==> src/rtl/poly_ram_seq.sv <==
// Load/readout sequencer for a banked polynomial RAM.
// LOAD writes each incoming row to the same address in every bank; READ streams rows back out
// through a small credit-controlled FIFO that absorbs the BRAM read latency and back-pressure.

`ifndef COMMON_BRAM_DELAY
`define COMMON_BRAM_DELAY 2
`endif

module poly_ram_seq #(
  parameter int unsigned COE_WIDTH         = 39,
  parameter int unsigned ADDR_WIDTH        = 9,
  parameter int unsigned NUM_BASE_BANK     = 8,
  parameter int unsigned N_ROWS            = 512,
  parameter int unsigned COMMON_BRAM_DELAY = `COMMON_BRAM_DELAY
) (
  input  logic                                clk,
  input  logic                                rst,
  input  logic                                wr_start,
  input  logic                                rd_start,
  input  logic                                s_valid,
  output logic                                s_ready,
  input  logic [COE_WIDTH*NUM_BASE_BANK-1:0]  s_data,
  output logic                                m_valid,
  input  logic                                m_ready,
  output logic [COE_WIDTH*NUM_BASE_BANK-1:0]  m_data,
  output logic                                m_last,
  output logic                                busy,
  output logic                                load_done,
  output logic [NUM_BASE_BANK-1:0]            ram_wea,
  output logic [ADDR_WIDTH*NUM_BASE_BANK-1:0] ram_addra,
  output logic [COE_WIDTH*NUM_BASE_BANK-1:0]  ram_dina,
  output logic [ADDR_WIDTH*NUM_BASE_BANK-1:0] ram_addrb,
  input  logic [COE_WIDTH*NUM_BASE_BANK-1:0]  ram_doutb
);

  localparam int unsigned RowW      = COE_WIDTH * NUM_BASE_BANK;
  localparam int unsigned CntW      = ADDR_WIDTH + 1;
  localparam int unsigned Dly       = COMMON_BRAM_DELAY;
  localparam int unsigned FifoDepth = COMMON_BRAM_DELAY + 2;
  localparam int unsigned PtrW      = $clog2(FifoDepth);
  localparam int unsigned FcntW     = $clog2(FifoDepth + 1);
  localparam int unsigned OccW      = FcntW + 1;
  localparam logic [CntW-1:0] LastRow = CntW'(N_ROWS - 1);
  localparam logic [CntW-1:0] NumRows = CntW'(N_ROWS);

  typedef enum logic [1:0] {StIdle, StLoad, StRead} state_e;

  state_e state_q, state_d;

  logic [CntW-1:0]          wr_cnt_q;
  logic [CntW-1:0]          rd_cnt_q;
  logic [NUM_BASE_BANK-1:0] wea_q;
  logic [ADDR_WIDTH-1:0]    addra_q;
  logic [RowW-1:0]          dina_q;
  logic                     load_done_q;
  logic [ADDR_WIDTH-1:0]    addrb_q;

  // In-flight read tracking: valid bit and last-row tag travel together.
  logic [Dly-1:0] inflight_q;
  logic [Dly-1:0] inflight_last_q;

  logic [RowW-1:0]  fifo_data_q [FifoDepth];
  logic             fifo_last_q [FifoDepth];
  logic [PtrW-1:0]  wr_ptr_q, rd_ptr_q;
  logic [FcntW-1:0] fifo_cnt_q, fifo_cnt_d;

  logic            wr_hs;
  logic            wr_last;
  logic            rd_go;
  logic            issue;
  logic [CntW-1:0] issue_row;
  logic [OccW-1:0] occ;
  logic            push;
  logic            pop;

  function automatic logic [PtrW-1:0] ptr_inc(input logic [PtrW-1:0] p);
    return (p == PtrW'(FifoDepth - 1)) ? '0 : p + PtrW'(1);
  endfunction

  assign wr_hs   = (state_q == StLoad) && s_valid;
  assign wr_last = wr_hs && (wr_cnt_q == LastRow);
  // wr_start has priority over rd_start when both arrive in IDLE.
  assign rd_go   = (state_q == StIdle) && rd_start && !wr_start;
  assign push    = inflight_q[Dly-1];
  assign pop     = m_valid && m_ready;

  // Read issue: reads start in the rd_start cycle itself, gated by FIFO credits.
  always_comb begin
    occ = {1'b0, fifo_cnt_q};
    for (int i = 0; i < int'(Dly); i++) begin
      occ = occ + {{FcntW{1'b0}}, inflight_q[i]};
    end
    issue_row = rd_go ? '0 : rd_cnt_q;
    issue     = ((state_q == StRead) || rd_go) && (occ < OccW'(FifoDepth)) &&
                (issue_row < NumRows);
  end

  // Next-state logic.
  always_comb begin
    state_d = state_q;
    case (state_q)
      StIdle: begin
        if (wr_start)      state_d = StLoad;
        else if (rd_start) state_d = StRead;
      end
      StLoad: if (wr_last) state_d = StIdle;
      StRead: if (pop && m_last) state_d = StIdle;
      default: state_d = StIdle;
    endcase
  end

  // State register.
  always_ff @(posedge clk or posedge rst) begin
    if (rst) state_q <= StIdle;
    else     state_q <= state_d;
  end

  // Load path: counter and registered write port.
  always_ff @(posedge clk or posedge rst) begin
    if (rst) begin
      wr_cnt_q    <= '0;
      wea_q       <= '0;
      addra_q     <= '0;
      dina_q      <= '0;
      load_done_q <= 1'b0;
    end else begin
      if ((state_q == StIdle) && wr_start) wr_cnt_q <= '0;
      else if (wr_hs)                      wr_cnt_q <= wr_cnt_q + CntW'(1);
      wea_q       <= {NUM_BASE_BANK{wr_hs}};
      load_done_q <= wr_last;
      if (wr_hs) begin
        addra_q <= wr_cnt_q[ADDR_WIDTH-1:0];
        dina_q  <= s_data;
      end
    end
  end

  // Read path: address register, counter and latency-matching shift register.
  always_ff @(posedge clk or posedge rst) begin
    if (rst) begin
      rd_cnt_q        <= '0;
      addrb_q         <= '0;
      inflight_q      <= '0;
      inflight_last_q <= '0;
    end else begin
      if (rd_go) rd_cnt_q <= '0;
      if (issue) begin
        rd_cnt_q <= issue_row + CntW'(1);
        addrb_q  <= issue_row[ADDR_WIDTH-1:0];
      end
      for (int i = int'(Dly) - 1; i > 0; i--) begin
        inflight_q[i]      <= inflight_q[i-1];
        inflight_last_q[i] <= inflight_last_q[i-1];
      end
      inflight_q[0]      <= issue;
      inflight_last_q[0] <= issue && (issue_row == LastRow);
    end
  end

  // FIFO occupancy update.
  always_comb begin
    fifo_cnt_d = fifo_cnt_q;
    case ({push, pop})
      2'b10:   fifo_cnt_d = fifo_cnt_q + FcntW'(1);
      2'b01:   fifo_cnt_d = fifo_cnt_q - FcntW'(1);
      default: fifo_cnt_d = fifo_cnt_q;
    endcase
  end

  // Output FIFO: captures ram_doutb when the matching in-flight bit emerges.
  always_ff @(posedge clk or posedge rst) begin
    if (rst) begin
      for (int i = 0; i < int'(FifoDepth); i++) begin
        fifo_data_q[i] <= '0;
        fifo_last_q[i] <= 1'b0;
      end
      wr_ptr_q   <= '0;
      rd_ptr_q   <= '0;
      fifo_cnt_q <= '0;
    end else begin
      if (push) begin
        fifo_data_q[wr_ptr_q] <= ram_doutb;
        fifo_last_q[wr_ptr_q] <= inflight_last_q[Dly-1];
        wr_ptr_q              <= ptr_inc(wr_ptr_q);
      end
      if (pop) rd_ptr_q <= ptr_inc(rd_ptr_q);
      fifo_cnt_q <= fifo_cnt_d;
    end
  end

  assign s_ready   = (state_q == StLoad);
  assign busy      = (state_q != StIdle);
  assign m_valid   = (fifo_cnt_q != '0);
  assign m_data    = fifo_data_q[rd_ptr_q];
  assign m_last    = m_valid && fifo_last_q[rd_ptr_q];
  assign load_done = load_done_q;
  assign ram_wea   = wea_q;
  assign ram_addra = {NUM_BASE_BANK{addra_q}};
  assign ram_dina  = dina_q;
  assign ram_addrb = {NUM_BASE_BANK{addrb_q}};

endmodule

==> config.mk <==
export PLATFORM = asap7
export DESIGN_NAME = poly_ram_seq
export DESIGN_NICKNAME = d
export VERILOG_FILES = /design/src/rtl/poly_ram_seq.sv
export SDC_FILE = /design/constraint.sdc
export NUM_CORES = 2
export LEC_CHECK = 0
export BUFFER_PORTS_ARGS = -buffer_cell BUFx2_ASAP7_75t_R
export CORE_ASPECT_RATIO = 0.8
export CORE_MARGIN = 2
export CORE_UTILIZATION = 32
export CORNER = WC
export CTS_BUF_LIST = BUFx8_ASAP7_75t_R BUFx16f_ASAP7_75t_R
export DETAILED_ROUTE_END_ITERATION = 10
export GPL_TIMING_DRIVEN = 0
export HOLD_SLACK_MARGIN = 2.0
export PLACE_DENSITY = 0.59
export SYNTH_ARGS = -nofsm -noshare
export SYNTH_HDL_FRONTEND = slang
export SYNTH_SLANG_ARGS = --single-unit
==> constraint.sdc <==
# times in ps, capacitances in fF
create_clock -name clk -period 8830 [get_ports clk]
set_clock_uncertainty 10 [all_clocks]
set_input_delay 883 -clock clk [delete_from_list [all_inputs] [get_ports clk]]
set_output_delay 883 -clock clk [all_outputs]
set_load 3 [all_outputs]
==> asap7_excerpts/config.mk <==
# Some lines of asap7/config.mk
# A value set with ?= is a default, which the design's own settings replace.
export DONT_USE_CELLS          = *x1p*_ASAP7* *xp*_ASAP7*
export DONT_USE_CELLS          += SDF* ICG*
export IO_PLACER_H             ?= M4
export IO_PLACER_V             ?= M5
export MIN_ROUTING_LAYER       ?= M2
export MIN_CLK_ROUTING_LAYER   ?= M4
export MAX_ROUTING_LAYER       ?= M7
==> asap7_excerpts/tech.lef <==
# Some lines of asap7/lef/asap7_tech_1x_201209.lef
LAYER M1
  TYPE ROUTING ;
  DIRECTION VERTICAL ;
  PITCH 0.036 ;
  WIDTH 0.018 ;
END M1
LAYER M2
  TYPE ROUTING ;
  DIRECTION HORIZONTAL ;
  WIDTH 0.018 ;
  PITCH 0.045 0.036 ;
END M2
LAYER M3
  TYPE ROUTING ;
  DIRECTION VERTICAL ;
  PITCH 0.036 ;
  WIDTH 0.018 ;
END M3
LAYER M4
  TYPE ROUTING ;
  DIRECTION HORIZONTAL ;
  PITCH 0.048 ;
  WIDTH 0.024 ;
END M4
LAYER M5
  TYPE ROUTING ;
  DIRECTION VERTICAL ;
  PITCH 0.048 ;
  WIDTH 0.024 ;
END M5
LAYER M6
  TYPE ROUTING ;
  DIRECTION HORIZONTAL ;
  PITCH 0.064 ;
  WIDTH 0.032 ;
END M6
LAYER M7
  TYPE ROUTING ;
  DIRECTION VERTICAL ;
  PITCH 0.064 ;
  WIDTH 0.032 ;
  TYPE ROUTING ;
  DIRECTION VERTICAL ;
END M7
# Some lines of asap7/lef/asap7sc7p5t_28_R_1x_220121a.lef
SITE asap7sc7p5t
  CLASS CORE ;
  SIZE 0.054 BY 0.270 ;
END asap7sc7p5t
==> asap7_excerpts/setRC.tcl <==
# Some lines of asap7/setRC.tcl
# Resistance in kohm and capacitance in fF, per um of wire. Final timing uses extracted values instead.
set_layer_rc -layer M2 -resistance 4.62311E-02 -capacitance 1.84542E-01
set_layer_rc -layer M3 -resistance 3.63251E-02 -capacitance 1.53955E-01
set_layer_rc -layer M4 -resistance 2.03083E-02 -capacitance 1.89434E-01
set_layer_rc -layer M5 -resistance 1.93005E-02 -capacitance 1.71593E-01
set_layer_rc -layer M6 -resistance 1.18619E-02 -capacitance 1.76146E-01
set_layer_rc -layer M7 -resistance 1.25311E-02 -capacitance 1.47030E-01
set_wire_rc -signal -resistance 3.23151E-02 -capacitance 1.73323E-01
set_wire_rc -clock -resistance 5.13971E-02 -capacitance 1.44549E-01
==> asap7_excerpts/cells.lib <==
/* Parts of the Liberty data used for synthesis and timing (excerpt, values as in the source).
   Cells: for some kinds of gate, the type with the most total area after synthesis. It also covers
   part of the worst setup path after layout. Some of that path's arcs have their delay table, with
   only the index points near the path's slews and loads. Of an arc's conditions, only those that
   set its delay on the path are kept. Units and nominal conditions, the same in each file, are
   given once. Everything else is left out. */
/* asap7/lib/NLDM/asap7sc7p5t_AO_RVT_SS_nldm_211120.lib.gz */
library (asap7sc7p5t_AO_RVT_SS_nldm_211120) {
  delay_model : table_lookup;
  capacitive_load_unit (1,ff);
  leakage_power_unit : "1pW";
  time_unit : "1ps";
  voltage_unit : "1V";
  nom_temperature : 100;
  nom_voltage : 0.63;
  operating_conditions (PVT_0P63V_100C) {
    process : 1;
    temperature : 100;
    voltage : 0.63;
  }
  lu_table_template (delay_template_7x7_x1) {
    variable_1 : input_net_transition;
    variable_2 : total_output_net_capacitance;
  }
  cell (AO21x1_ASAP7_75t_R) {
    area : 0.08748;
    leakage_power () {
      value : 1595.57;
    }
    pin (Y) {
      direction : output;
      function : "(A1 * A2) + (B)";
      timing () {
        related_pin : "B";
        timing_sense : positive_unate;
        timing_type : combinational;
        when : "(!A1 * A2)";
        cell_fall (delay_template_7x7_x1) {
          index_1 ("20, 40");
          index_2 ("1.44, 2.88");
          values ( \
            "39.5338, 47.4676", \
            "44.2429, 52.202" \
          );
        }
      }
    }
    pin (A1) {
      direction : input;
      capacitance : 0.514506;
    }
    pin (A2) {
      direction : input;
      capacitance : 0.528252;
    }
    pin (B) {
      direction : input;
      capacitance : 0.529141;
    }
  }
}
/* asap7/lib/NLDM/asap7sc7p5t_INVBUF_RVT_SS_nldm_220122.lib.gz */
library (asap7sc7p5t_INVBUF_RVT_SS_nldm_211120) {
  lu_table_template (delay_template_7x7_x1) {
    variable_1 : input_net_transition;
    variable_2 : total_output_net_capacitance;
  }
  cell (BUFx2_ASAP7_75t_R) {
    area : 0.0729;
    leakage_power () {
      value : 1885.9;
    }
    pin (Y) {
      direction : output;
      function : "A";
      timing () {
        related_pin : "A";
        timing_sense : positive_unate;
        timing_type : combinational;
        cell_rise (delay_template_7x7_x1) {
          index_1 ("10, 20, 40");
          index_2 ("5.76, 11.52, 23.04");
          values ( \
            "41.1868, 59.9505, 96.839", \
            "44.8399, 63.53, 100.531", \
            "51.6744, 70.2806, 107.291" \
          );
        }
        cell_fall (delay_template_7x7_x1) {
          index_1 ("20, 40, 80, 160, 320");
          index_2 ("1.44, 2.88, 5.76, 11.52, 23.04");
          values ( \
            "32.9584, 37.607, 45.5072, 60.0092, 88.1342", \
            "39.9892, 44.6455, 52.5143, 66.8659, 94.9252", \
            "51.0861, 56.051, 64.2226, 78.8034, 106.827", \
            "65.5947, 71.0918, 79.6918, 94.6481, 122.853", \
            "84.2326, 90.3932, 99.7744, 115.247, 143.56" \
          );
        }
      }
    }
    pin (A) {
      direction : input;
      capacitance : 0.5065;
    }
  }
  cell (INVx1_ASAP7_75t_R) {
    area : 0.04374;
    pin (Y) {
      direction : output;
      function : "!A";
      timing () {
        related_pin : "A";
        timing_sense : negative_unate;
        timing_type : combinational;
        cell_fall (delay_template_7x7_x1) {
          index_1 ("40, 80, 160");
          index_2 ("5.76, 11.52");
          values ( \
            "45.8725, 73.6283", \
            "61.344, 89.3587", \
            "84.6722, 119.795" \
          );
        }
      }
    }
    pin (A) {
      direction : input;
      capacitance : 0.578766;
    }
  }
}
/* asap7/lib/NLDM/asap7sc7p5t_OA_RVT_SS_nldm_211120.lib.gz */
library (asap7sc7p5t_OA_RVT_SS_nldm_211120) {
  lu_table_template (delay_template_7x7_x1) {
    variable_1 : input_net_transition;
    variable_2 : total_output_net_capacitance;
  }
  cell (OA211x2_ASAP7_75t_R) {
    area : 0.11664;
    pin (Y) {
      direction : output;
      function : "(A1 * B * C) + (A2 * B * C)";
      timing () {
        related_pin : "C";
        timing_sense : positive_unate;
        timing_type : combinational;
        when : "(A1 * A2 * B)";
        cell_fall (delay_template_7x7_x1) {
          index_1 ("40, 80");
          index_2 ("1.44, 2.88, 5.76");
          values ( \
            "67.6786, 73.9354, 83.786", \
            "82.7357, 88.9136, 98.7675" \
          );
        }
      }
    }
    pin (A1) {
      direction : input;
      capacitance : 0.452518;
    }
    pin (A2) {
      direction : input;
      capacitance : 0.481403;
    }
    pin (B) {
      direction : input;
      capacitance : 0.364942;
    }
    pin (C) {
      direction : input;
      capacitance : 0.375156;
    }
  }
  cell (OA21x2_ASAP7_75t_R) {
    area : 0.10206;
    leakage_power () {
      value : 2495.68;
    }
    pin (Y) {
      direction : output;
      function : "(A1 * B) + (A2 * B)";
    }
    pin (A1) {
      direction : input;
      capacitance : 0.513005;
    }
    pin (A2) {
      direction : input;
      capacitance : 0.542924;
    }
    pin (B) {
      direction : input;
      capacitance : 0.531608;
    }
  }
}
/* asap7/lib/NLDM/asap7sc7p5t_SEQ_RVT_SS_nldm_220123.lib */
library (asap7sc7p5t_SEQ_RVT_SS_nldm_220123) {
  lu_table_template (delay_template_7x7) {
    variable_1 : input_net_transition;
    variable_2 : total_output_net_capacitance;
  }
  cell (DFFASRHQNx1_ASAP7_75t_R) {
    area : 0.37908;
    leakage_power () {
      value : 4004.39;
    }
    pin (QN) {
      direction : output;
      function : "IQN";
      timing () {
        related_pin : "CLK";
        timing_sense : non_unate;
        timing_type : rising_edge;
        cell_rise (delay_template_7x7) {
          index_1 ("20, 40");
          index_2 ("0.72, 1.44");
          values ( \
            "80.9714, 89.1247", \
            "87.9139, 96.0466" \
          );
        }
      }
    }
    pin (CLK) {
      direction : input;
      capacitance : 0.433982;
    }
    pin (D) {
      direction : input;
      capacitance : 0.527811;
    }
    pin (RESETN) {
      direction : input;
      capacitance : 0.704025;
    }
    pin (SETN) {
      direction : input;
      capacitance : 1.02641;
    }
    ff (IQN,IQNN) {
      clear : "!SETN";
      clocked_on : "CLK";
      next_state : "!D";
      preset : "!RESETN";
    }
  }
}
/* asap7/lib/NLDM/asap7sc7p5t_SIMPLE_RVT_SS_nldm_211120.lib.gz */
library (asap7sc7p5t_SIMPLE_RVT_SS_nldm_211120) {
  cell (NAND2x1_ASAP7_75t_R) {
    area : 0.08748;
    leakage_power () {
      value : 1019.9;
    }
    pin (Y) {
      direction : output;
      function : "(!A) + (!B)";
    }
    pin (A) {
      direction : input;
      capacitance : 0.924899;
    }
    pin (B) {
      direction : input;
      capacitance : 0.924444;
    }
  }
}
; Word level (Yosys, flattened, before mapping)
; Cells that the tools add are included.
[totals]
word_cells = 91
out_inout_bits = 781
ff_bits = 1617
[op_classes]
order_cmp = 5
reduce_logical = 20
muxes = 24
bitwise = 2
add_sub_neg = 8
n_eq_ne = 11
[ops]
columns = op, n
row1 = $bwmux W1248, 1
row2 = $mux W312, 3
row3 = $bmux W312 S2, 1
row4 = $demux W312 S2, 1
row5 = $mux W10, 4
row6 = $add A10 B1 Y10 const B, 2
row7 = $eq A10 B9 Y1 const B, 2
row8 = $logic_and A1 B1 Y1, 12
row9 = $mux W2, 6
row10 = $lt A10 B10 Y1 const B, 1
row11 = $eq A2 B2 Y1 const B, 4
row12 = $ge A3 B3 Y1 const B, 2
row13 = $not A2 Y3, 2
row14 = $pmux W2 S3, 1
row15 = $pmux W3 S2, 1
row16 = $reduce_bool A2 Y1, 3
row17 = $add A2 B1 Y2 const B, 2
row18 = $add A3 B1 Y4, 1
row19 = $add A4 B1 Y4, 1
row20 = $bwmux W4, 1
row21 = $eq A2 B1 Y1 const B, 2
row22 = $lt A4 B3 Y1 const B, 1
row23 = $ne A2 B1 Y1 const B, 2
row24 = $add A3 B1 Y3 const B, 1
row25 = other kinds (11), 13

; Depth between registers and ports, before layout
[logic_depth]
word_depth = 8
mapped_depth = 8

; Worst setup path after synthesis
; OpenSTA, ideal clock, no wires.
[synth_timing]
kind = register to output
start = register rd_ptr_q[0]
end = output m_data[100]
arrival_time_ps = 370.5
setup_slack_ps = 7566.5
t_required_ps = 7937.0
stages_incl_launch_ff = 7
path_cell_list = DFFASRHQNx1 -> BUFx2 -> BUFx2 -> BUFx2 -> NAND2x1 -> OA211x2 -> AO21x1
[synth_via]
elab_chain_cells = 4
[synth_rtl]
columns = element, line
row1 = "start, declared", 64  ; logic [PtrW-1:0] wr_ptr_q, rd_ptr_q;
row2 = "start signal, assigned", 186  ; if (pop) rd_ptr_q <= ptr_inc(rd_ptr_q);
row3 = $not A2 Y3 (not written as such), 194  ; assign m_data = fifo_data_q[rd_ptr_q];
row4 = $bmux W312 S2, 194
row5 = $mux W312 (not written as such) (2 in series), 194
row6 = "end, declared", 25  ; output logic [COE_WIDTH*NUM_BASE_BANK-1:0] m_data,
; Every way passes these cells. The select of a mux whose other input is x is not followed.

; Worst setup path after layout
[layout_timing]
start = register rd_ptr_q[1]
end = output m_data[217]
; Same word-level chain as after synthesis.

; Cells and area after synthesis, for the excerpt's cell types
[synth_cells_by_type]
columns = lib_cell, n, area_um2
row1 = DFFASRHQNx1, 1617, 612.972
row2 = OA21x2, 1577, 160.949
row3 = NAND2x1, 1585, 138.656
row4 = AO21x1, 631, 55.200
row5 = BUFx2, 674, 49.135
row6 = INVx1, 979, 42.821
row7 = OA211x2, 317, 36.975
row8 = other types (23), 752, 67.637
row9 = total, 8132, 1164.344

; Worst setup path after layout, arc by arc
; Loads are pin plus wire capacitance. Wire resistance can move a delay away from a plain table lookup.
[layout_path_start]
kind = register to output
launch_clock_arrival_ps = 158.6
[layout_path_arcs]
columns = lib_cell, arc, edges, input_wire_delay_ps, input_transition_ps, fanout, output_load_fF, arc_delay_ps, t_out_ps
row1 = DFFASRHQNx1, CLK to QN, rise to rise, 0.0, 24.8, 1, 0.57, 80.9, 239.6
row2 = BUFx2, A to Y, rise to rise, 0.0, 26.9, 9, 13.90, 69.7, 309.4
row3 = INVx1, A to Y, rise to fall, 1.2, 112.3, 7, 9.56, 88.7, 399.2
row4 = BUFx2, A to Y, fall to fall, 0.7, 123.4, 10, 17.58, 97.1, 497.1
row5 = BUFx2, A to Y, fall to fall, 13.6, 112.7, 10, 6.33, 71.5, 582.2
row6 = OA211x2, C to Y, fall to fall, 1.1, 43.1, 1, 1.14, 67.5, 650.8
row7 = AO21x1, B to Y, fall to fall, 0.2, 22.5, 1, 2.51, 45.6, 696.6
row8 = BUFx2, A to Y, fall to fall, 1.0, 34.3, 1, 3.49, 44.1, 741.7
[layout_capture]
arrival_time_ps = 742.2
t_required_ps = 7937.0
setup_slack_ps = 7194.8

==> metrics.txt <==
result of the run=finished, final reports clean; number of gates resized after CTS=0; worst setup path endpoint=m_data[217]; PwrDens=530 mW/mm²; number of global-route vias before repair=77900; clock edge transition at the registers on the reported setup and hold paths=25 ps; TritonCTS sink count=1617; sequential fraction of design power=33.6%; Worst Path Buf+Inv=5; endpoint class of the critical path=output port; detail-routed net length per standard cell=3.40 µm; number of pins with negative max-slew slack in the final report=0; Iteration-0 DRC Markers=1731; count of state elements after synthesis=1617; Antenna Diode Count=0; pin count of the biggest net entering global routing=58; horizontal extent of the die=71.4 µm; CORE AREA=0.00362 mm²; number of cells after detailed placement=11800; headroom to the max-slew limit=44.1%; number of optimization iterations in the first detailed-route pass=4; starting density of the core=32.2%; setup slack of the critical path after layout=7195 ps; clock tree from TritonCTS=done; worst hold path type=register to register; launching element of the worst setup path=rd_ptr_q[1]$_DFFE_PP0P_; warnings from Yosys=1; Tcrit/Tclk final=18.5%; vias per cell=7.37; top achievable clock speed=612 MHz; Root Driver=BUFx16f_ASAP7_75t_R; number of non-filler instances in the completed layout=12000; pre-CTS setup slack=7282 ps; hold-fix buffer count after cts=0; instance area after placement=0.00137 mm²; cell-by-cell trace of the critical path=BUFx2 > INVx1 > BUFx2 > BUFx2 > OA211x2 > AO21x1 > BUFx2; leakage power=13800 nW; Slew @ Worst Pin=179 ps; first-pass GRT wire length=55.9 mm; Overflow after GRT=0; total setup violations reported at the end of the flow=0; Cell Int Power=453 µW; RSZ-0062 raised after global routing=no; routed wire length=40.7 mm; P&R area growth vs syn=21.2%; number of nets at the end of the flow=11900; number of standard cells after synthesis=8132; cell mode on critical path=BUFx2_ASAP7_75t_R; Post-route DRC=0; Critical R2R Capture=fifo_data_q[661]$_DFFE_PP0P_; ratio of cells with drive above 1 in the final layout=40.1%; post-route standard cell area excluding fillers=0.00141 mm²; cell count along the critical path=7; Arrival @ worst endpoint=742 ps; overall fraction of global-route tracks in use=11.3%; Die Area=0.00414 mm²; largest voltage drop on the vdd net=0.252 mV; Inserted Clock Buffers=100; Setup Buffers After CTS=0; clock latency on the worst-skew pair=158 ps; Hold WS=55.2 ps; clock network fraction of total power=18.0%; Psw=282 µW; mapped cell area=0.00116 mm²; power after layout=748 µW; overall via count from detail_route=88200; hold violation total from the final report=0; CP Launch Type=register; portion of the post-synthesis area used by sequential elements=52.6%; Tmin final=1635 ps; part of the total power dissipated in combinational logic=48.4%; height of the die=58.0 µm; cell at the slowest stage of the critical path=BUFx2_ASAP7_75t_R; level count of the clock H-tree=3; antenna viol nets, final=0; floorplan row count=199; Final GP Congestion=0.629; clk buf depth=4; Ports=1411; distinct cell type count of the synthesized netlist=30; sum of net half-perimeters after detailed placement=31.7 mm; switching share of power=37.6%; Reg-to-Reg Start=inflight_q[1]$_DFF_PP0_; top fanout value on the critical path=10; Core Util, Final=39.0%; Req. time, crit path=7937 ps; Max Cap Violations=0; setup tns final=0 ps; crit-path max cell delay=97 ps; worst-case register-to-register setup slack=8169 ps; average footprint of a synthesized cell=0.143 µm²; CP Class=register to output port; category of cells accounting for the largest share of critical-path delay=buffers and inverters; r2r worst-path depth=7; number of port buffers=1410
-- worst min-delay path by stage --
stage | from | endpoint | slack (ps) | depth (start not counted)
floorplan | inflight_last_q[0]$_DFF_PP0_ | inflight_last_q[1]$_DFF_PP0_ | 57 | 1
global placement | inflight_last_q[0]$_DFF_PP0_ | inflight_last_q[1]$_DFF_PP0_ | 62 | 1
detailed placement | inflight_last_q[0]$_DFF_PP0_ | inflight_last_q[1]$_DFF_PP0_ | 62 | 1
CTS | inflight_last_q[0]$_DFF_PP0_ | inflight_last_q[1]$_DFF_PP0_ | 56 | 1
global route | inflight_last_q[0]$_DFF_PP0_ | inflight_last_q[1]$_DFF_PP0_ | 59 | 1
finish | inflight_last_q[0]$_DFF_PP0_ | inflight_last_q[1]$_DFF_PP0_ | 55 | 1
-- cell type report --
cell class	instances	area, µm²
multi-input combinational	4832	457
tie	1617	70.7
inverter	980	43.0
fill	17500	2210
clock inverter	58	5.58
tap	599	17.5
sequential	1617	613
clock buffer	121	36.2
timing repair buffer	1443	117
buffer	702	51.6
-- metal layers --
| layer | GRT usage, % | wire length (µm) | up-vias |
|---|---|---|---|
| M1 | - | - | 30400 |
| M2 | 23.4 | 13500 | 50200 |
| M3 | 21.8 | 18500 | 6355 |
| M4 | 5.81 | 5580 | 1218 |
| M5 | 4.99 | 3150 | 24 |
| M6 | 0.113 | 53 | 2 |
| M7 | 0 | 0 | - |
-- state kept, by name, indices dropped and copies added (netlist names), 3 cells and up --
register	count
fifo_cnt_q	3
wr_cnt_q	10
rd_cnt_q	10
addra_q	9
fifo_last_q	4
addrb_q	9
fifo_data_q	1248
ram_dina	312
-- cell usage after synthesis (all sizes together) --
| library cell | n | area [µm²] |
|---|---|---|
| DFFASRHQN | 1617 | 613 |
| NAND2 | 1585 | 139 |
| OA21 | 1577 | 161 |
| INV | 980 | 42.9 |
| BUF | 702 | 51.6 |
| AO21 | 631 | 55.2 |
| NOR2 | 319 | 27.9 |
| OR2 | 319 | 27.9 |
| OA211 | 317 | 37.0 |
| OR3 | 21 | 1.84 |
| AND3 | 15 | 1.31 |
| AND2 | 11 | 0.962 |
| OAI21 | 10 | 1.17 |
| XNOR2 | 7 | 1.12 |
| XOR2 | 6 | 0.962 |
| OR4 | 4 | 0.437 |
| AOI21 | 2 | 0.233 |
| OR5 | 2 | 0.233 |
| AND4 | 1 | 0.102 |
| AND5 | 1 | 0.117 |
| AO211 | 1 | 0.233 |
| AOI211 | 1 | 0.175 |
| MAJ | 1 | 0.131 |
| NAND3 | 1 | 0.160 |
| TIEHI | 1 | 0.0437 |
-- worst reg2reg max path, stage delays in order (launching register included) --
cell and delay [ps]:
DFFASRHQNx1_ASAP7_75t_R 132, BUFx3_ASAP7_75t_R 78, OR3x1_ASAP7_75t_R 36, BUFx2_ASAP7_75t_R 42
BUFx3_ASAP7_75t_R 72, BUFx2_ASAP7_75t_R 108, BUFx2_ASAP7_75t_R 87, OA21x2_ASAP7_75t_R 52
-- power groups by stage --
stage / Sequential [mW] / Clock, mW / Combinational (mW)
global placement: 0.263 / 0 / 0.361
finish: 0.251 / 0.135 / 0.363
global route: 0.254 / 0.142 / 0.381
detailed placement: 0.254 / 0 / 0.364
floorplan: 0.256 / 0 / 0.266
CTS: 0.251 / 0.136 / 0.366
-- cell usage in the layout (no fill, tap or decap), types with 2 or more instances in the layout --
cell                      count
OR4x1_ASAP7_75t_R             2
INVx5_ASAP7_75t_R             5
OAI21x1_ASAP7_75t_R          10
OR4x2_ASAP7_75t_R             2
AO21x1_ASAP7_75t_R          631
INVx3_ASAP7_75t_R             9
DFFASRHQNx1_ASAP7_75t_R    1617
NOR2x1_ASAP7_75t_R          319
OR2x2_ASAP7_75t_R           318
OR5x1_ASAP7_75t_R             2
BUFx8_ASAP7_75t_R            18
BUFx2_ASAP7_75t_R          2084
CKINVDCx5p33_ASAP7_75t_R      4
XOR2x2_ASAP7_75t_R            6
INVx4_ASAP7_75t_R             4
CKINVDCx6p67_ASAP7_75t_R      2
OR3x1_ASAP7_75t_R            21
AND3x1_ASAP7_75t_R           15
INVx1_ASAP7_75t_R           989
AOI21x1_ASAP7_75t_R           2
AND2x2_ASAP7_75t_R           11
OA21x2_ASAP7_75t_R         1577
NAND2x1_ASAP7_75t_R        1585
BUFx16f_ASAP7_75t_R         107
INVx2_ASAP7_75t_R            20
INVx6_ASAP7_75t_R             4
OA211x2_ASAP7_75t_R         317
XNOR2x2_ASAP7_75t_R           7
BUFx3_ASAP7_75t_R            27
TIEHIx1_ASAP7_75t_R        1617
BUFx24_ASAP7_75t_R           29
-- kinds of logic (layout without fill, tap and decap cells) --
kind of cell	after synthesis	after routing	share of synthesized area, %
xor gates and xnor gates	13	13	0.179
other	1	1617	0.00376
buffers and inverters	1682	3304	8.12
adders and majority gates	1	1	0.0113
and+or+nand+nor	2279	2279	17.1
DFF	1617	1617	52.6
AOI/OAI and AO/OA	2539	2539	21.9
No activity file was read; power rests on OpenSTA's default activity.
